This run uses the IHP SG13G2 PDK with a modified .lib file. The gates' delay, capacitance and power values were changed, so the results differ from those of the original IHP SG13G2. The other PDK files (.lef, .gds, wire RC) are unchanged.

**config.mk**
```make
export PLATFORM = ihp-sg13g2
export DESIGN_NAME = memory_stage
export DESIGN_NICKNAME = d
export VERILOG_FILES = /design/src/rtl/memory_stage.sv
export SDC_FILE = /design/constraint.sdc
export NUM_CORES = 1
export LEC_CHECK = 0
export BUFFER_PORTS_ARGS = -buffer_cell sg13g2_buf_4
export CORE_UTILIZATION = 48
export CTS_CLUSTER_SIZE = 8
export DETAILED_ROUTE_END_ITERATION = 12
export GPL_ROUTABILITY_DRIVEN = 0
export LIB_FILES = /design/modified/sg13g2_stdcell_typ_1p20V_25C.lib
export PLACE_DENSITY = 0.79
export SLEW_MARGIN = 20
export SYNTH_ARGS = -nofsm -noshare
export SYNTH_HDL_FRONTEND = slang
export SYNTH_SLANG_ARGS = --single-unit
```
**constraint.sdc**
```tcl
create_clock -name CLK -period 0.8 [get_ports CLK]
set_input_delay 0.08 -clock CLK [delete_from_list [all_inputs] [get_ports CLK]]
set_output_delay 0.08 -clock CLK [all_outputs]
set_load 0.02 [all_outputs]
```
**src/rtl/memory_stage.sv**
```systemverilog
// Memory pipeline stage: issues one data memory access per captured
// load/store, stalls upstream while it waits, and times out after a bound.
module memory_stage #(
    parameter int TIMEOUT_CYCLES = 255
) (
    input  logic        CLK,
    input  logic        Reset,
    input  logic        Enable,
    input  logic [75:0] In,
    output logic [36:0] Out,
    output logic        Stall,
    output logic [31:0] MemAddr,
    output logic [15:0] MemWData,
    output logic        MemRd,
    output logic        MemWr,
    input  logic        MemReady,
    input  logic [15:0] MemRData,
    output logic        MemTimeout
);

    localparam int CW = $clog2(TIMEOUT_CYCLES + 1);
    localparam logic [CW-1:0] LAST = CW'(TIMEOUT_CYCLES - 1);

    typedef enum logic {IDLE, ACCESS} state_t;

    state_t state;
    state_t state_nx;

    logic [CW-1:0] cnt;
    logic [31:0]   addr_q;
    logic [15:0]   wdata_q;
    logic [15:0]   alu_q;
    logic [2:0]    rdst_q;
    logic          wb_q;
    logic          ldd_q;
    logic          wr_q;

    logic [1:0] op_in;
    logic       mem_in;
    logic       expire;

    assign op_in  = In[5:4];
    assign mem_in = (op_in == 2'b01) || (op_in == 2'b10);
    assign expire = !MemReady && (cnt == LAST);

    wire unused_ok = &{1'b0, In[11:9]};

    always_ff @(posedge CLK) begin
        if (Reset) state <= IDLE;
        else       state <= state_nx;
    end

    always_comb begin
        state_nx = state;
        case (state)
            IDLE:    if (Enable && mem_in) state_nx = ACCESS;
            ACCESS:  if (MemReady || expire) state_nx = IDLE;
            default: state_nx = IDLE;
        endcase
    end

    always_ff @(posedge CLK) begin
        if (Reset) begin
            Out        <= '0;
            cnt        <= '0;
            addr_q     <= '0;
            wdata_q    <= '0;
            alu_q      <= '0;
            rdst_q     <= '0;
            wb_q       <= 1'b0;
            ldd_q      <= 1'b0;
            wr_q       <= 1'b0;
            MemTimeout <= 1'b0;
        end else if (state == IDLE) begin
            if (Enable && mem_in) begin
                // Memory ops retire later; emit a bubble now.
                Out[1:0] <= 2'b00;
                cnt      <= '0;
                addr_q   <= (In[3:2] != 2'b00) ? In[75:44]
                                               : {16'h0, In[27:12]};
                wdata_q  <= In[43:28];
                alu_q    <= In[27:12];
                rdst_q   <= In[8:6];
                wb_q     <= In[1];
                ldd_q    <= In[0];
                wr_q     <= (op_in == 2'b10);
            end else if (Enable) begin
                Out <= {16'h0, In[27:12], In[8:6], In[1], In[0]};
            end
        end else begin
            if (MemReady) begin
                Out <= {wr_q ? 16'h0 : MemRData, alu_q, rdst_q,
                        wb_q, ldd_q};
            end else if (expire) begin
                Out        <= {16'h0, alu_q, rdst_q, 2'b00};
                MemTimeout <= 1'b1;
            end else begin
                cnt <= cnt + CW'(1);
            end
        end
    end

    assign Stall    = (state == ACCESS);
    assign MemRd    = Stall && !wr_q;
    assign MemWr    = Stall && wr_q;
    assign MemAddr  = Stall ? addr_q : 32'h0;
    assign MemWData = Stall ? wdata_q : 16'h0;

endmodule

```
**ihp-sg13g2_excerpts/config.mk**
```make
# Excerpt of ihp-sg13g2/config.mk
# The design's config.mk overrides what is set with ?=.
export DONT_USE_CELLS += \
sg13g2_lgcp_1 \
sg13g2_sighold \
sg13g2_slgcp_1 \
sg13g2_dfrbp_2
export CORE_MARGIN ?= 17.5
export PLACE_DENSITY ?= 0.65
export MIN_ROUTING_LAYER    ?= Metal2
export MAX_ROUTING_LAYER    ?= Metal5
```
**ihp-sg13g2_excerpts/tech.lef**
```lef
# Excerpt of ihp-sg13g2/lef/sg13g2_tech.lef
LAYER Metal1
  TYPE ROUTING ;
  DIRECTION HORIZONTAL ;
  PITCH 0.42 ;
  WIDTH 0.16 ;
END Metal1
LAYER Metal2
  TYPE ROUTING ;
  DIRECTION VERTICAL ;
  PITCH 0.48 ;
  WIDTH 0.20 ;
END Metal2
LAYER Metal3
  TYPE ROUTING ;
  DIRECTION HORIZONTAL ;
  PITCH 0.42 ;
  WIDTH 0.20 ;
END Metal3
LAYER Metal4
  TYPE ROUTING ;
  DIRECTION VERTICAL ;
  PITCH 0.48 ;
  WIDTH 0.20 ;
END Metal4
LAYER Metal5
  TYPE ROUTING ;
  DIRECTION HORIZONTAL ;
  PITCH 0.42 ;
  WIDTH 0.20 ;
END Metal5
# Excerpt of ihp-sg13g2/lef/sg13g2_stdcell.lef
SITE CoreSite
  CLASS CORE ;
  SIZE 0.48 BY 3.78 ;
END CoreSite
```
**ihp-sg13g2_excerpts/setRC.tcl**
```tcl
# Excerpt of ihp-sg13g2/setRC.tcl
# Resistance in kohm and capacitance in pF, per um of wire. Final timing uses extracted values instead.
set_layer_rc -layer Metal2 -resistance 2.53519E-03 -capacitance 1.69121E-04
set_layer_rc -layer Metal3 -resistance 1.54329E-03 -capacitance 1.82832E-04
set_layer_rc -layer Metal4 -resistance 6.31424E-04 -capacitance 1.66454E-04
set_layer_rc -layer Metal5 -resistance 6.84051E-04 -capacitance 8.57431E-05
set_wire_rc -signal -resistance 2.07259E-03 -capacitance 1.73072E-04
set_wire_rc -clock -resistance 2.48603E-03 -capacitance 1.44812E-04
```
**ihp-sg13g2_excerpts/modified/cells.lib**
```liberty
/* modified .lib (not the original values) */
/* An excerpt, not the whole library; the values are the modified ones that the flow read. Cells:
   for some kinds of gate, the type with the most total area after synthesis (run 1). Some cells of
   the worst setup path after layout (run 1) are included. Delay tables are given for some arcs of
   that path, cut to the rows and columns near its slews and loads. Of an arc's conditions, only
   those that set its delay on the path are kept. Further tables are examples, with their first few
   index points only. Everything else is left out. */
/* /design/modified/sg13g2_stdcell_typ_1p20V_25C.lib (modified) */
library (sg13g2_stdcell_typ_1p20V_25C) {
  delay_model : table_lookup;
  capacitive_load_unit (1,pf);
  leakage_power_unit : "1pW";
  time_unit : "1ns";
  voltage_unit : "1V";
  input_threshold_pct_fall : 50;
  input_threshold_pct_rise : 50;
  nom_voltage : 1.2;
  output_threshold_pct_fall : 50;
  output_threshold_pct_rise : 50;
  slew_lower_threshold_pct_fall : 20;
  slew_lower_threshold_pct_rise : 20;
  slew_upper_threshold_pct_fall : 80;
  slew_upper_threshold_pct_rise : 80;
  power_lut_template (POWER_7x7ds1) {
    variable_1 : input_transition_time;
    variable_2 : total_output_net_capacitance;
  }
  lu_table_template (TIMING_DELAY_7x7ds1) {
    variable_1 : input_net_transition;
    variable_2 : total_output_net_capacitance;
  }
  power_lut_template (passive_POWER_7x1ds1) {
    variable_1 : input_transition_time;
  }
  cell (sg13g2_a21oi_1) {
    area : 9.072;
    cell_leakage_power : 141.951;
    pin (Y) {
      direction : "output";
      function : "!((A1*A2)+B1)";
      internal_power () {
        related_pin : "B1";
        rise_power (POWER_7x7ds1) {
          index_1 ("0.0186, 0.0966");
          index_2 ("0.001, 0.0234, 0.039");
          values ( \
            "0.00233707, 0.00280336, 0.00276035", \
            "0.00227512, 0.00254401, 0.00259406" \
          );
        }
      }
    }
    pin (A1) {
      direction : "input";
      capacitance : 0.00295364;
    }
    pin (A2) {
      direction : "input";
      capacitance : 0.0029885;
    }
    pin (B1) {
      direction : "input";
      capacitance : 0.00282072;
    }
  }
  cell (sg13g2_a221oi_1) {
    area : 14.5152;
    pin (Y) {
      direction : "output";
      function : "!((A1*A2)+(B1*B2)+C1)";
      timing () {
        related_pin : "B2";
        timing_sense : negative_unate;
        timing_type : combinational;
        when : "(A1 * !A2 * B1 * !C1)";
        cell_rise (TIMING_DELAY_7x7ds1) {
          index_1 ("0.0186, 0.0966, 0.174");
          index_2 ("0.001, 0.0234");
          values ( \
            "0.0590348, 0.168795", \
            "0.0749469, 0.185675", \
            "0.086619, 0.200388" \
          );
        }
      }
    }
    pin (A1) {
      direction : "input";
      capacitance : 0.00290722;
    }
    pin (A2) {
      direction : "input";
      capacitance : 0.00294242;
    }
    pin (B1) {
      direction : "input";
      capacitance : 0.00286604;
    }
    pin (B2) {
      direction : "input";
      capacitance : 0.00296018;
    }
    pin (C1) {
      direction : "input";
      capacitance : 0.00279878;
    }
  }
  cell (sg13g2_and2_1) {
    area : 9.072;
    cell_leakage_power : 144.491;
    pin (X) {
      direction : "output";
      function : "(A*B)";
      timing () {
        related_pin : "A";
        timing_sense : positive_unate;
        timing_type : combinational;
        cell_rise (TIMING_DELAY_7x7ds1) {
          index_1 ("0.0186, 0.0966, 0.174");
          index_2 ("0.001, 0.0234, 0.039");
          values ( \
            "0.0483972, 0.0986099, 0.130513", \
            "0.0718957, 0.122819, 0.154667", \
            "0.087316, 0.138842, 0.170855" \
          );
        }
      }
      internal_power () {
        related_pin : "B";
        rise_power (POWER_7x7ds1) {
          index_1 ("0.0186, 0.0966");
          index_2 ("0.001, 0.0234, 0.039");
          values ( \
            "0.0140649, 0.0147893, 0.0147936", \
            "0.0136212, 0.0142697, 0.014443" \
          );
        }
      }
    }
    pin (A) {
      direction : "input";
      capacitance : 0.00274596;
    }
    pin (B) {
      direction : "input";
      capacitance : 0.00273901;
    }
  }
  cell (sg13g2_buf_1) {
    area : 7.2576;
    cell_leakage_power : 140.103;
    pin (X) {
      direction : "output";
      function : "A";
    }
    pin (A) {
      direction : "input";
      capacitance : 0.00242183;
    }
  }
  cell (sg13g2_buf_2) {
    area : 9.072;
    pin (X) {
      direction : "output";
      function : "A";
      timing () {
        related_pin : "A";
        timing_sense : positive_unate;
        timing_type : combinational;
        cell_rise (TIMING_DELAY_7x7ds1) {
          index_1 ("0.0186, 0.0966, 0.174");
          index_2 ("0.001, 0.0468, 0.078");
          values ( \
            "0.0291555, 0.065625, 0.0883828", \
            "0.0486244, 0.085656, 0.108389", \
            "0.0612212, 0.0990231, 0.121791" \
          );
        }
      }
    }
    pin (A) {
      direction : "input";
      capacitance : 0.00280261;
    }
  }
  cell (sg13g2_dfrbpq_1) {
    area : 48.9888;
    cell_leakage_power : 699.407;
    pin (Q) {
      direction : "output";
      function : "IQ";
      timing () {
        related_pin : "CLK";
        timing_sense : non_unate;
        timing_type : rising_edge;
        cell_rise (TIMING_DELAY_7x7ds1) {
          index_1 ("0.0186, 0.0966");
          index_2 ("0.001, 0.0234, 0.039");
          values ( \
            "0.123486, 0.175029, 0.209249", \
            "0.153168, 0.205165, 0.239476" \
          );
        }
      }
    }
    pin (CLK) {
      direction : "input";
      capacitance : 0.00379446;
      internal_power () {
        rise_power (passive_POWER_7x1ds1) {
          index_1 ("0.0186, 0.0966");
          values ( \
            "0.0178958, 0.01727" \
          );
        }
      }
    }
    pin (D) {
      direction : "input";
      capacitance : 0.00194488;
    }
    pin (RESET_B) {
      direction : "input";
      capacitance : 0.00696872;
    }
    ff (IQ,IQN) {
      clear : "RESET_B'";
      clocked_on : "CLK";
      next_state : "D";
    }
  }
  cell (sg13g2_inv_1) {
    area : 5.4432;
    cell_leakage_power : 52.9227;
    pin (Y) {
      direction : "output";
      function : "!(A)";
      timing () {
        related_pin : "A";
        timing_sense : negative_unate;
        timing_type : combinational;
        cell_rise (TIMING_DELAY_7x7ds1) {
          index_1 ("0.0186, 0.0966, 0.174");
          index_2 ("0.001, 0.0234, 0.039");
          values ( \
            "0.0133671, 0.055183, 0.0832891", \
            "0.0258917, 0.0827964, 0.112022", \
            "0.0321485, 0.10467, 0.137304" \
          );
        }
      }
    }
    pin (A) {
      direction : "input";
      capacitance : 0.00283878;
    }
  }
  cell (sg13g2_mux2_1) {
    area : 18.144;
    cell_leakage_power : 280.826;
    pin (X) {
      direction : "output";
      function : "(!S*A0)+(S*A1)";
      timing () {
        related_pin : "A0";
        timing_sense : positive_unate;
        timing_type : combinational;
        cell_rise (TIMING_DELAY_7x7ds1) {
          index_1 ("0.0186, 0.0966");
          index_2 ("0.001, 0.0234, 0.039");
          values ( \
            "0.0489904, 0.092782, 0.120308", \
            "0.0710123, 0.11501, 0.142596" \
          );
        }
      }
    }
    pin (A0) {
      direction : "input";
      capacitance : 0.00289177;
    }
    pin (A1) {
      direction : "input";
      capacitance : 0.00299999;
    }
    pin (S) {
      direction : "input";
      capacitance : 0.00525232;
    }
  }
  cell (sg13g2_nand2_1) {
    area : 7.2576;
    cell_leakage_power : 106.432;
    pin (Y) {
      direction : "output";
      function : "!(A*B)";
    }
    pin (A) {
      direction : "input";
      capacitance : 0.00328996;
    }
    pin (B) {
      direction : "input";
      capacitance : 0.00339506;
    }
  }
  cell (sg13g2_nand2b_1) {
    area : 9.072;
    pin (Y) {
      direction : "output";
      function : "!(!A_N*B)";
      timing () {
        related_pin : "B";
        timing_sense : negative_unate;
        timing_type : combinational;
        cell_fall (TIMING_DELAY_7x7ds1) {
          index_1 ("0.0186, 0.0966");
          index_2 ("0.001, 0.0234, 0.039");
          values ( \
            "0.0196848, 0.0689031, 0.10216", \
            "0.0318079, 0.0873423, 0.12108" \
          );
        }
      }
    }
    pin (A_N) {
      direction : "input";
      capacitance : 0.00255609;
    }
    pin (B) {
      direction : "input";
      capacitance : 0.00344892;
    }
  }
  cell (sg13g2_nor2_1) {
    area : 7.2576;
    cell_leakage_power : 101.996;
    pin (Y) {
      direction : "output";
      function : "!(A+B)";
    }
    pin (A) {
      direction : "input";
      capacitance : 0.00291905;
    }
    pin (B) {
      direction : "input";
      capacitance : 0.0028023;
    }
  }
  cell (sg13g2_nor2b_1) {
    area : 9.072;
    pin (Y) {
      direction : "output";
      function : "!(A+!B_N)";
      timing () {
        related_pin : "A";
        timing_sense : negative_unate;
        timing_type : combinational;
        cell_rise (TIMING_DELAY_7x7ds1) {
          index_1 ("0.0186, 0.0966");
          index_2 ("0.001, 0.0234");
          values ( \
            "0.0204868, 0.097491", \
            "0.0337874, 0.117949" \
          );
        }
      }
    }
    pin (A) {
      direction : "input";
      capacitance : 0.00280654;
    }
    pin (B_N) {
      direction : "input";
      capacitance : 0.00217529;
    }
  }
  cell (sg13g2_o21ai_1) {
    area : 9.072;
    cell_leakage_power : 165.898;
    pin (Y) {
      direction : "output";
      function : "!((A1+A2)*B1)";
      timing () {
        related_pin : "A1";
        timing_sense : negative_unate;
        timing_type : combinational;
        cell_rise (TIMING_DELAY_7x7ds1) {
          index_1 ("0.0186, 0.0966");
          index_2 ("0.001, 0.0234");
          values ( \
            "0.051468, 0.172193", \
            "0.0734182, 0.197145" \
          );
        }
      }
    }
    pin (A1) {
      direction : "input";
      capacitance : 0.00387728;
    }
    pin (A2) {
      direction : "input";
      capacitance : 0.00384169;
    }
    pin (B1) {
      direction : "input";
      capacitance : 0.00369107;
    }
  }
  cell (sg13g2_or3_1) {
    area : 12.7008;
    cell_leakage_power : 79.2499;
    pin (X) {
      direction : "output";
      function : "(A+B+C)";
    }
    pin (A) {
      direction : "input";
      capacitance : 0.00238669;
    }
    pin (B) {
      direction : "input";
      capacitance : 0.00232542;
    }
    pin (C) {
      direction : "input";
      capacitance : 0.00221083;
    }
  }
  cell (sg13g2_or4_1) {
    area : 14.5152;
    pin (X) {
      direction : "output";
      function : "(A+B+C+D)";
      timing () {
        related_pin : "A";
        timing_sense : positive_unate;
        timing_type : combinational;
        cell_fall (TIMING_DELAY_7x7ds1) {
          index_1 ("0.0186, 0.0966");
          index_2 ("0.001, 0.0234, 0.039");
          values ( \
            "0.0931625, 0.136646, 0.157177", \
            "0.106255, 0.149728, 0.170619" \
          );
        }
      }
    }
    pin (A) {
      direction : "input";
      capacitance : 0.00238082;
    }
    pin (B) {
      direction : "input";
      capacitance : 0.00229738;
    }
    pin (C) {
      direction : "input";
      capacitance : 0.00226724;
    }
    pin (D) {
      direction : "input";
      capacitance : 0.00219171;
    }
  }
  cell (sg13g2_tiehi) {
    area : 7.2576;
    cell_leakage_power : 38.3236;
    pin (L_HI) {
      direction : "output";
      function : "1";
    }
  }
  cell (sg13g2_xor2_1) {
    area : 14.5152;
    cell_leakage_power : 206.995;
    pin (X) {
      direction : "output";
      function : "(A^B)";
      timing () {
        related_pin : "A";
        timing_sense : non_unate;
        timing_type : combinational;
        cell_rise (TIMING_DELAY_7x7ds1) {
          index_1 ("0.0186, 0.0966, 0.174");
          index_2 ("0.001, 0.0234");
          values ( \
            "0.0499173, 0.162067", \
            "0.0742387, 0.190202", \
            "0.0891225, 0.213886" \
          );
        }
      }
    }
    pin (A) {
      direction : "input";
      capacitance : 0.00677942;
    }
    pin (B) {
      direction : "input";
      capacitance : 0.00606002;
    }
  }
}
```
Results with the modified .lib:
-- Word-level counts from Yosys, hierarchy flattened
Index checks and enable logic that the tools add are counted.
- RAM bits: 0
- ROM bits: 0
- memories kept: 0
- input port bits: 96
- output and inout bits: 89
- word-level logic and storage cells: 56
- bits in latches: 0
- register bits after elaboration: 117
- magnitude comparators: 0
- add/subtract/negate cells: 1
- bitwise logic cells: 2
- div/mod/pow operators: 0
- mux-type cells: 17
- equal/unequal tests: 7
- reductions and logical operators: 17
- multiply operators: 0
- shift operators: 0
- operator list (cell ; number):
    37-bit two-way mux ; 4
    32-bit two-way mux ; 2
    35-bit two-way mux ; 1
    16-bit two-way mux ; 2
    8-bit two-way mux ; 4
    3-bit AND reduction ; 3
    8-bit by 1-bit adder with 8-bit output (second input constant) ; 1
    8-bit equality test (second input constant) ; 1
    2-bit inequality test (second input constant) ; 3
    2-bit nonzero test ; 3
    1-bit logical AND ; 4
    2-bit AND reduction ; 2
    3-bit by 2-bit inequality test with 1-bit output (second input constant) ; 1
    3-bit nonzero test ; 1
    2-bit by 1-bit equality test with 1-bit output (second input constant) ; 1
    2-bit equality test (second input constant) ; 1
    1-bit zero test ; 2
    1-bit logical OR ; 2
    1-bit two-way mux ; 2
    2-bit two-way mux ; 1
    1-bit NOT ; 2
    1-bit one-hot mux with 2 select lines ; 1

-- Logic depth before layout (Yosys ltp)
Gate-level depths: netlist (run 1).
- depth after elaboration: 5
- depth in mapped cells: 10
- mapped depth without buffers: 5

-- Least setup slack after synthesis (run 1)
OpenSTA, ideal clock, no wires.
- kind: register to register
- from: register state (netlist: Stall)
- to: register cnt[5]
- setup slack: 0.076 ns
- path buffers: 3
- period minus slack after synthesis: 0.724 ns
- arrival: 0.631 ns
- required time: 0.707 ns
- cell stages (with the launch flop): 9
- library setup time: 0.093 ns
- path through: dfrbpq_1 -> buf_1 -> nor2b_1 -> and2_1 -> buf_1 -> a21o_1 -> buf_2 -> and3_1 -> mux2_1
- word-level cells in the longest chain between the ends: 2
- elaborated cells on any way between the ends: 5
- classes of those cells: 2 x eq/ne; 1 x mux; 2 x reduce/logical
- RTL lines (item ; line ; text):
    start: declaration ; 26 ; state_t state;
    start signal: assignment ; 50 ; else state <= state_nx;
    2-bit inequality test (no source line) or 2-bit nonzero test (tied branches) ; n/a ;
    3-bit AND reduction (no source line) ; n/a ;
    end signal: assignment ; 98 ; cnt <= cnt + CW'(1);
    end: declaration ; 29 ; logic [CW-1:0] cnt;
Several ways; a longest one is shown, not always the timed one.
A chain may end at the register's enable or synchronous reset.

-- Final worst setup path (run 1)
- from: register cnt[1]
- to: register Out[2]
- word-level cells in the longest chain between the ends: 4
- RTL lines (item ; line ; text):
    8-bit equality test ; 44 ; assign expire = !MemReady && (cnt == LAST);
    1-bit logical AND ; 44 ;
    3-bit by 2-bit inequality test with 1-bit output (no source line) ; n/a ;
    3-bit AND reduction (no source line) ; n/a ;
    end signal: assignment ; 88 ; Out <= {16'h0, In[27:12], In[8:6], In[1], In[0]};
    end signal: assignment ; 92 ; Out <= {wr_q ? 16'h0 : MemRData, alu_q, rdst_q,
    end signal: assignment ; 95 ; Out <= {16'h0, alu_q, rdst_q, 2'b00};
    end: declaration ; 10 ; output logic [36:0] Out,
No other way between the ends.

-- Cells and area after synthesis (run 1), for the excerpt's cell types
- instances and area (cell ; number ; total area (um2)):
    dfrbpq_1 ; 117 ; 5731.7
    and2_1 ; 71 ; 644.1
    a21oi_1 ; 66 ; 598.8
    nand2_1 ; 80 ; 580.6
    nor2_1 ; 59 ; 428.2
    mux2_1 ; 17 ; 308.4
    o21ai_1 ; 28 ; 254.0
    buf_1 ; 31 ; 225.0
    nand2b_1 ; 22 ; 199.6
    nor2b_1 ; 22 ; 199.6
    inv_1 ; 20 ; 108.9
    buf_2 ; 11 ; 99.8
    a221oi_1 ; 2 ; 29.0
    or3_1 ; 2 ; 25.4
    or4_1 ; 1 ; 14.5
    xor2_1 ; 1 ; 14.5
    tiehi ; 1 ; 7.3
    other types (12) ; 73 ; 846.6
    total ; 624 ; 10316.0

-- Worst setup path after layout (run 1), arc by arc
With extracted wires. A load is pins plus wire; the timer also models wire resistance, so a delay can differ from the table's value at that load.
- kind: register to register
- clock arrival at the launching flip-flop: 0.1742 ns
- arc by arc (cell ; pins ; edge in and out ; input wire delay (ns) ; input slew (ns) ; load (pF) ; cell delay (ns) ; arrival at the output (ns)):
    dfrbpq_1 ; CLK to Q ; rise to rise ; 0.0000 ; 0.0125 ; 0.0249 ; 0.1757 ; 0.3499
    nand2b_1 ; B to Y ; rise to fall ; 0.0004 ; 0.0844 ; 0.0098 ; 0.0514 ; 0.4017
    or4_1 ; A to X ; fall to fall ; 0.0001 ; 0.0382 ; 0.0073 ; 0.1086 ; 0.5104
    a221oi_1 ; B2 to Y ; fall to rise ; 0.0001 ; 0.0269 ; 0.0040 ; 0.0754 ; 0.5858
    buf_2 ; A to X ; rise to rise ; 0.0000 ; 0.0649 ; 0.0405 ; 0.0716 ; 0.6574
    buf_1 ; A to X ; rise to rise ; 0.0013 ; 0.0477 ; 0.0260 ; 0.0703 ; 0.7290
    buf_1 ; A to X ; rise to rise ; 0.0002 ; 0.0584 ; 0.0158 ; 0.0572 ; 0.7864
    nor2_1 ; B to Y ; rise to fall ; 0.0002 ; 0.0377 ; 0.0084 ; 0.0269 ; 0.8134
    nor2b_1 ; A to Y ; fall to rise ; 0.0001 ; 0.0236 ; 0.0030 ; 0.0283 ; 0.8419
- arrival: 0.8419 ns
- required time: 0.8860 ns
- setup slack: 0.0441 ns

Results with the modified .lib:
==> results.sh, run 1 <==
export IMPL_r2r_start="cnt[1]$_SDFFE_PP0P_"
export IMPL_grt_use_metal2_pct=27.7
export IMPL_layout_drive_gt1_share_pct=26.0
export IMPL_status="complete, but fails checks"
export IMPL_grt_overflow=0
export IMPL_cp_slowest_cell="dfrbpq_1"
export IMPL_cp_required_ps=890
export IMPL_synth_cells=624
export IMPL_coreArea_um2=21000
export IMPL_die_y_um=182
export IMPL_synth_area_um2=10300
export IMPL_r2r_slack_ps=40
export IMPL_min_path_type="input port to flip-flop"
export IMPL_nets=1140
export IMPL_crit_path_end_kind="flip-flop"
export IMPL_ys_seq_area_share_pct=55.6
export IMPL_min_period_ps=756
export IMPL_p_per_area_nw_per_um2=1570
export IMPL_cp_startpoint="cnt[1]$_SDFFE_PP0P_"
export IMPL_dp_slack_ps=53.2
export IMPL_diodes=0
export IMPL_fmax_ghz=1.32
export IMPL_synth_cell_type_count=29
export IMPL_grt_pass1_wl_um=39300
export IMPL_area_growth_pct=59.4
export IMPL_cts_root_buffer="buf_8"
export IMPL_finalHoldViolCount=0
export IMPL_finalNonFillerCells=1053
export IMPL_grt_use_metal4_pct=0.163
export IMPL_vdd_drop_max_v=0.0162
export IMPL_p_switching_w=0.00367
export IMPL_cp_start_kind="flip-flop"
export IMPL_dr_total_vias=5445
export IMPL_clock_power_share_pct=39.1
export IMPL_die_w_um=182
export IMPL_routedWlPerCell_um=24.1
export IMPL_clockBufferDepth=3
export IMPL_htree_levels=5
export IMPL_tap_cells=0
export IMPL_dp_hpwl_um=18900
export IMPL_worstMarginPinSlew_ps=236
export IMPL_grt_max_degree=17
export IMPL_pwr_share_comb_pct=7.6
export IMPL_slowest_delay_ps=180
export IMPL_fin_ws_ps=44.1
export IMPL_post_place_cells=947
export IMPL_yosysWarnings=1
export IMPL_numCtsBuffers=49
export IMPL_p_leak_nw=447
export IMPL_p_int_w=0.0221
export IMPL_min_period_over_period_pct=94.5
export IMPL_power_total_w=0.0258
export IMPL_ys_flop_type="dfrbpq_1"
export IMPL_path_cells="nand2b_1 -> or4_1 -> a221oi_1 -> buf_2 -> buf_1 -> buf_1 -> nor2_1 -> nor2b_1"
export IMPL_via_per_inst=5.17
export IMPL_failed_checks="max-fanout violations"
export IMPL_drtIter0Drc=293
export IMPL_fin_skew_ps=9.93
export IMPL_antenna_left=0
export IMPL_drt_pass1_iter_count=4
export IMPL_reg2reg_depth=8
export IMPL_die_area_um2=33000
export IMPL_critPathMostFrequentCell="buf_1"
export IMPL_cp_arrival_ps=840
export IMPL_drt_total_wl_um=25300
export IMPL_drv_fanout=1
export IMPL_clk_pin_slew_worst_paths_ps=10
export IMPL_grt_util_metal3_pct=15.2
export IMPL_relSlewSlack_pct=90.6
export IMPL_register_area_um2=5740
export IMPL_initial_core_util_pct=49.2
export IMPL_setup_viol=0
export IMPL_slew_violations=0
export IMPL_maxCapViolCount=0
export IMPL_antenna_found_initial=0
export IMPL_grt_pass1_vias=5707
export IMPL_place_area_um2=14000
export IMPL_crit_type="flip-flop to flip-flop"
export IMPL_busiest_layer="Metal2"
export IMPL_clk_latency_ps=180
export IMPL_syn_avg_cell_area_um2=16.5
export IMPL_clock_sinks=117
export IMPL_crit_path_max_fanout=7
export IMPL_row_count=38
export IMPL_swShare_pct=14.2
export IMPL_ioPinCount=185
export IMPL_grt_usage_pct=10.4
export IMPL_seqPwrFrac_pct=53.3
export IMPL_synth_ff_latch_count=117
export IMPL_io_buffers=181
export IMPL_cts_tree="done"
export IMPL_num_fill_cells=840
export IMPL_drc=0
export IMPL_stdcell_area_um2=16400
export IMPL_multi_input_comb_area_um2=4040
export IMPL_cp_endpoint="Out[2]$_SDFFE_PP0P_"
export IMPL_r2r_end="Out[2]$_SDFFE_PP0P_"
-- cell type report --
class / count / share of cell area [%]
clock buffers: 60 / 10.1
repair buffers: 301 / 24.6
inverters: 20 / 0.662
flip-flops and latches: 117 / 34.9
tie cells: 117 / 5.16
multi-input cells: 438 / 24.6
-- critical path: cells and delay by family, from the launching register on --
| family | cells | cell delay, ps |
|---|---|---|
| compound gates | 1 | 80 |
| simple gates | 4 | 220 |
| buf+inv | 3 | 200 |
| flops | 1 | 180 |
-- power groups by stage --
stage / sequential, W / clock (W) / combinational (W)
after global placement: 0.0138 / 0 / 0.00170
after CTS: 0.0137 / 0.0102 / 0.00189
after floorplan: 0.0138 / 0 / 0.000906
after detailed placement: 0.0138 / 0 / 0.00174
after global routing: 0.0138 / 0.0105 / 0.00212
final: 0.0137 / 0.0101 / 0.00196
-- cell usage after synthesis, drive strengths merged (2+ instances only) --
cell / instances / share of area, %
and3: 2 / 0.25
nand3: 2 / 0.18
mux2: 17 / 3.0
a22oi: 19 / 2.0
a21oi: 67 / 5.9
nor2b: 22 / 1.9
dfrbpq: 117 / 56
nand3b: 4 / 0.49
and2: 71 / 6.2
nand2: 80 / 5.6
a221oi: 2 / 0.28
o21ai: 28 / 2.5
nor2: 61 / 4.4
or3: 2 / 0.25
nand2b: 22 / 1.9
a21o: 17 / 2.1
inv: 20 / 1.1
buf: 48 / 4.2
nor3: 19 / 1.7
-- state kept, by name (all words and copies together) (netlist names) --
| signal | count |
|---|---|
| Stall | 1 |
| Out | 37 |
| addr_q | 32 |
| wdata_q | 16 |
| wb_q | 1 |
| wr_q | 1 |
| alu_q | 16 |
| ldd_q | 1 |
| cnt | 8 |
| MemTimeout | 1 |
| rdst_q | 3 |
-- cell families after synthesis --
logic type,after synthesis,share of synthesized area (%)
simple gates,287,23.2
compound gates,133,12.8
flops,117,55.6
buf+inv,68,5.22
mux,17,2.99
xor+xnor,1,0.141
other cells,1,0.0704
-- through the flow --
stage	hold slack [ps]	TNS, ps	util [%]
floorplan	143	0	-
global placement	176	0	66.7
detailed placement	177	0	66.7
CTS	0.142	0	77.5
global route	0.0733	-3.31	78.4
finish	13.9	0	78.4
-- layer usage --
layer / vias to the layer above / wire length, um / part of all wire [%]
Metal1: 2884 / - / -
Metal2: 2450 / 14400 / 57
Metal3: 111 / 10300 / 41
Metal4: 0 / 581 / 2.3
Metal5: - / 0 / 0
-- worst min-delay path by stage --
| stage | startpoint | end | slack [ps] | cells past startpoint |
|---|---|---|---|---|
| floorplan | In[12] | alu_q[0]$_SDFFE_PP0P_ | 140 | 2 |
| global placement | In[34] | wdata_q[6]$_SDFFE_PP0P_ | 180 | 3 |
| detailed placement | In[39] | wdata_q[11]$_SDFFE_PP0P_ | 180 | 3 |
| CTS | In[69] | addr_q[25]$_SDFFE_PP0P_ | 0.1 | 3 |
| global route | In[67] | addr_q[23]$_SDFFE_PP0P_ | 0.07 | 3 |
| finish | In[74] | addr_q[30]$_SDFFE_PP0P_ | 10 | 3 |
-- layout by cell type, fill, tap and decap left out, types with 14 or more instances in the layout --
| cell type | Yosys | routed |
|---|---|---|
| o21ai_1 | 28 | 28 |
| nor2_1 | 59 | 59 |
| inv_1 | 20 | 20 |
| a22oi_1 | 19 | 19 |
| dfrbpq_1 | 117 | 115 |
| a21o_1 | 17 | 17 |
| buf_16 | 0 | 16 |
| buf_1 | 31 | 50 |
| buf_2 | 11 | 14 |
| mux2_1 | 17 | 17 |
| a21oi_1 | 66 | 66 |
| and2_1 | 71 | 70 |
| nand2b_1 | 22 | 22 |
| nor3_1 | 18 | 18 |
| tiehi | 1 | 117 |
| nor2b_1 | 22 | 21 |
| buf_8 | 2 | 36 |
| dlygate4sd3_1 | 0 | 45 |
| nand2_1 | 80 | 80 |
| buf_4 | 4 | 200 |
-- what timing repair did --
item / CTS / global route
endpoints found under the hold margin: 36 / 9
endpoints found under the setup margin: 39 / 20
setup buffers: 0 / 1
hold buffers: 36 / 9
gates resized for setup: 7 / 11
pin swaps: 0 / 0
Power figures use the tool's default switching activity.
==> run 2, diff against run 1 <==
--- a/config.mk
+++ b/config.mk
@@ -6,12 +6,15 @@
 export NUM_CORES = 1
 export LEC_CHECK = 0
 export BUFFER_PORTS_ARGS = -buffer_cell sg13g2_buf_4
+export CORE_MARGIN = 22
 export CORE_UTILIZATION = 48
+export CTS_CLUSTER_DIAMETER = 120
 export CTS_CLUSTER_SIZE = 8
 export DETAILED_ROUTE_END_ITERATION = 12
 export GPL_ROUTABILITY_DRIVEN = 0
 export LIB_FILES = /design/modified/sg13g2_stdcell_typ_1p20V_25C.lib
 export PLACE_DENSITY = 0.79
+export SETUP_SLACK_MARGIN = 0.5
 export SLEW_MARGIN = 20
 export SYNTH_ARGS = -nofsm -noshare
 export SYNTH_HDL_FRONTEND = slang
Results with the modified .lib:
==> results.sh, run 2 <==
export IMPL_cts_root_buffer="buf_8"
export IMPL_die_y_um=191
export IMPL_dp_hpwl_um=19800
export IMPL_ys_flop_type="dfrbpq_1"
export IMPL_initial_core_util_pct=49.1
export IMPL_yosysTopAreaCell="dfrbpq_1"
export IMPL_yosysTopAreaCellShare_pct=55.6
export IMPL_ys_seq_area_share_pct=55.6
export IMPL_failing_step="5_1_grt"
export IMPL_numCtsBuffers=49
export IMPL_yosysWarnings=1
export IMPL_synthTopCellsByCount="dfrbpq_1, nand2_1, and2_1"
export IMPL_io_buffers=181
export IMPL_synth_area_um2=10300
export IMPL_grt_max_degree=17
export IMPL_worst_endpoint="cnt[7]$_SDFFE_PP0P_/D"
export IMPL_synth_cell_type_count=29
export IMPL_clock_sinks=117
export IMPL_worst_ep_kind="register input"
export IMPL_clockBufferDepth=3
export IMPL_synth_cells=624
export IMPL_die_w_um=191
export IMPL_ioPinCount=185
export IMPL_htree_levels=5
export IMPL_stop_error="[ERROR DPL-0033] detailed placement checks failed during check placement."
export IMPL_status="aborted with a tool error"
export IMPL_row_count=38
export IMPL_synth_area_leaders="dfrbpq_1, and2_1, a21oi_1, nand2_1, nor2_1"
export IMPL_yosysMostFrequentCell="dfrbpq_1"
export IMPL_antenna_found_initial=0
export IMPL_synth_ff_latch_count=117
export IMPL_dp_slack_ps=40.7
export IMPL_syn_avg_cell_area_um2=16.5
==> run 2: timing repair <==
action | in CTS
setup endpoints to repair | 206
setup buffers | 91
resized for setup | 312
pin swaps | 91
hold buffers | 44
endpoints found under the hold margin | 43
==> run 2: through the flow <==
stage,hold WS [ps],instances,cell area [um^2],util [%]
global placement,176,946,14300,67.8
floorplan,143,740,11800,-
detailed placement,179,946,14300,67.8
CTS,0.755,1141,19500,92.9
==> run 2: cells by family after synthesis <==
family                 share of synthesized area (%)
AO/OA/AOI/OAI                                   12.8
XOR/XNOR                                       0.141
buffers and inverters                           5.22
flip-flops                                      55.6
multiplexers                                    2.99
other                                         0.0704
AND/OR/NAND/NOR                                 23.2
==> run 3, diff against run 2 <==
--- a/config.mk
+++ b/config.mk
@@ -7,14 +7,11 @@
 export LEC_CHECK = 0
 export BUFFER_PORTS_ARGS = -buffer_cell sg13g2_buf_4
 export CORE_MARGIN = 22
-export CORE_UTILIZATION = 48
-export CTS_CLUSTER_DIAMETER = 120
-export CTS_CLUSTER_SIZE = 8
+export CORE_UTILIZATION = 40
 export DETAILED_ROUTE_END_ITERATION = 12
 export GPL_ROUTABILITY_DRIVEN = 0
 export LIB_FILES = /design/modified/sg13g2_stdcell_typ_1p20V_25C.lib
-export PLACE_DENSITY = 0.79
-export SETUP_SLACK_MARGIN = 0.5
+export PLACE_DENSITY_LB_ADDON = 0.15
 export SLEW_MARGIN = 20
 export SYNTH_ARGS = -nofsm -noshare
 export SYNTH_HDL_FRONTEND = slang
==> constraint.sdc (replaced) <==
create_clock -name CLK -period 1 [get_ports CLK]
set_input_delay 0.1 -clock CLK [delete_from_list [all_inputs] [get_ports CLK]]
set_output_delay 0.1 -clock CLK [all_outputs]
set_load 0.02 [all_outputs]
Results with the modified .lib:
==> results.sh, run 3 (synthesis results as in run 1) <==
export IMPL_status="complete, but fails checks"
export IMPL_failed_checks="max-fanout violations"
export IMPL_vdd_drop_max_v=0.0177
export IMPL_routedWlPerCell_um=24.7
export IMPL_grt_setup_unrepaired="false"
export IMPL_diodes=0
export IMPL_grt_pass1_vias=5491
export IMPL_final_common_cell="buf_4"
export IMPL_drt_total_wl_um=25100
export IMPL_grt_max_degree=17
export IMPL_htree_levels=5
export IMPL_regMostFlops="Out"
export IMPL_coreArea_um2=25500
export IMPL_cp_slowest_cell="dfrbpq_1"
export IMPL_grt_usage_pct=8.11
export IMPL_clk_latency_ps=190
export IMPL_dr_total_vias=5173
export IMPL_clock_sinks=117
export IMPL_ioPinCount=185
export IMPL_fmax_ghz=1.09
export IMPL_r2r_slack_ps=150
export IMPL_cts_root_buffer="buf_8"
export IMPL_slowest_delay_ps=190
export IMPL_critPathMostFrequentCell="buf_1"
export IMPL_holdWs_ps=20.6
export IMPL_dp_hpwl_um=20200
export IMPL_relSlewSlack_pct=91.3
export IMPL_die_w_um=205
export IMPL_cts_tree="done"
export IMPL_io_buffers=181
export IMPL_setup_tns_final_ps=0
export IMPL_p_per_area_nw_per_um2=1290
export IMPL_grt_pass1_wl_um=38300
export IMPL_crit_type="flip-flop to primary output"
export IMPL_nets=1104
export IMPL_cp_start_kind="flip-flop"
export IMPL_antenna_left=0
export IMPL_fin_ws_ps=83.6
export IMPL_die_area_um2=41900
export IMPL_post_place_cells=939
export IMPL_fin_skew_ps=17.4
export IMPL_drt_pass1_iter_count=4
export IMPL_largest_register_ffs=37
export IMPL_drtIter0Drc=200
export IMPL_cts_setup_buffers=0
export IMPL_area_growth_pct=53.3
export IMPL_fin_util_pct=62.2
export IMPL_cp_required_ps=900
export IMPL_largestRegisters="Out (37), addr_q (32)"
export IMPL_cp_arrival_ps=820
export IMPL_p_leak_nw=625
export IMPL_min_path_type="input port to flip-flop"
export IMPL_numCtsBuffers=49
export IMPL_setup_viol=0
export IMPL_layout_drive_gt1_share_pct=24.8
export IMPL_via_per_inst=5.09
export IMPL_row_count=42
export IMPL_finalHoldViolCount=0
export IMPL_slew_violations=0
export IMPL_dp_slack_ps=130
export IMPL_initial_core_util_pct=40.5
export IMPL_path_cells="buf_2 -> buf_1 -> buf_1 -> buf_1 -> and2_1 -> buf_4"
export IMPL_layout_common_cells="buf_4, dfrbpq_1, tiehi"
export IMPL_clockBufferDepth=3
export IMPL_crit_path_max_fanout=8
export IMPL_worstMarginPinSlew_ps=218
export IMPL_antenna_found_initial=0
export IMPL_min_period_ps=916
export IMPL_min_period_over_period_pct=91.6
export IMPL_drc=0
export IMPL_maxCapViolCount=0
export IMPL_crit_path_end_kind="primary output"
export IMPL_drv_fanout=1
export IMPL_tap_cells=0
export IMPL_finalNonFillerCells=1017
export IMPL_grt_overflow=0
export IMPL_die_y_um=205
export IMPL_clk_pin_slew_worst_paths_ps=10
==> run 3: per-stage QoR <==
stage	cell area [um^2]	total power (W)
after CTS	15500	0.0205
after global placement	13900	0.0124
final	15800	0.0205
after detailed placement	13900	0.0124
after floorplan	11200	0.0118
after global routing	15800	0.0210
==> run 3: cell type report <==
cell class | count | area [um^2]
clock buffers | 60 | 1660
flip-flops and latches | 117 | 5730
inverters | 20 | 109
tie cells | 117 | 849
multi-input cells | 438 | 4040
repair buffers | 265 | 3430
fillers | 1327 | 9630
==> run 3: final timing paths <==
path,start,endpoint,depth (start not counted)
setup / recovery,Stall$_SDFF_PP0_,MemWData[4],6
hold / removal,In[34],wdata_q[6]$_SDFFE_PP0P_,3
setup reg to reg,cnt[0]$_SDFFE_PP0P_,Out[3]$_SDFFE_PP0P_,7
hold reg to reg,cnt[6]$_SDFFE_PP0P_,cnt[6]$_SDFFE_PP0P_,2
==> run 3: layer usage <==
| metal | vias up | GRT usage [%] | routed length, um |
|---|---|---|---|
| Metal3 | 52 | 13.4 | 11500 |
| Metal1 | 2805 | - | - |
| Metal5 | - | 0 | 0 |
| Metal4 | 0 | 0.0955 | 464 |
| Metal2 | 2316 | 19.7 | 13100 |
==> run 3: where the power goes <==
part	internal, W	total [W]	switching (W)
clock	0.00594	0.00805	0.00211
combinational	0.000761	0.00143	0.000669
sequential	0.0109	0.0110	0.0000986
total	0.0176	0.0205	0.00288
==> run 3: what timing repair did <==
| item | CTS | global route |
|---|---|---|
| resized for setup | 0 | 0 |
| setup endpoints to repair | 0 | 0 |
| endpoints found under the hold margin | 1 | 17 |
| hold buffers | 1 | 17 |
==> run 3: critical path: cells and delay by family (launching register included) <==
family | cells | cell delay (ps)
flops | 1 | 190
simple gates | 1 | 80
buf+inv | 5 | 380
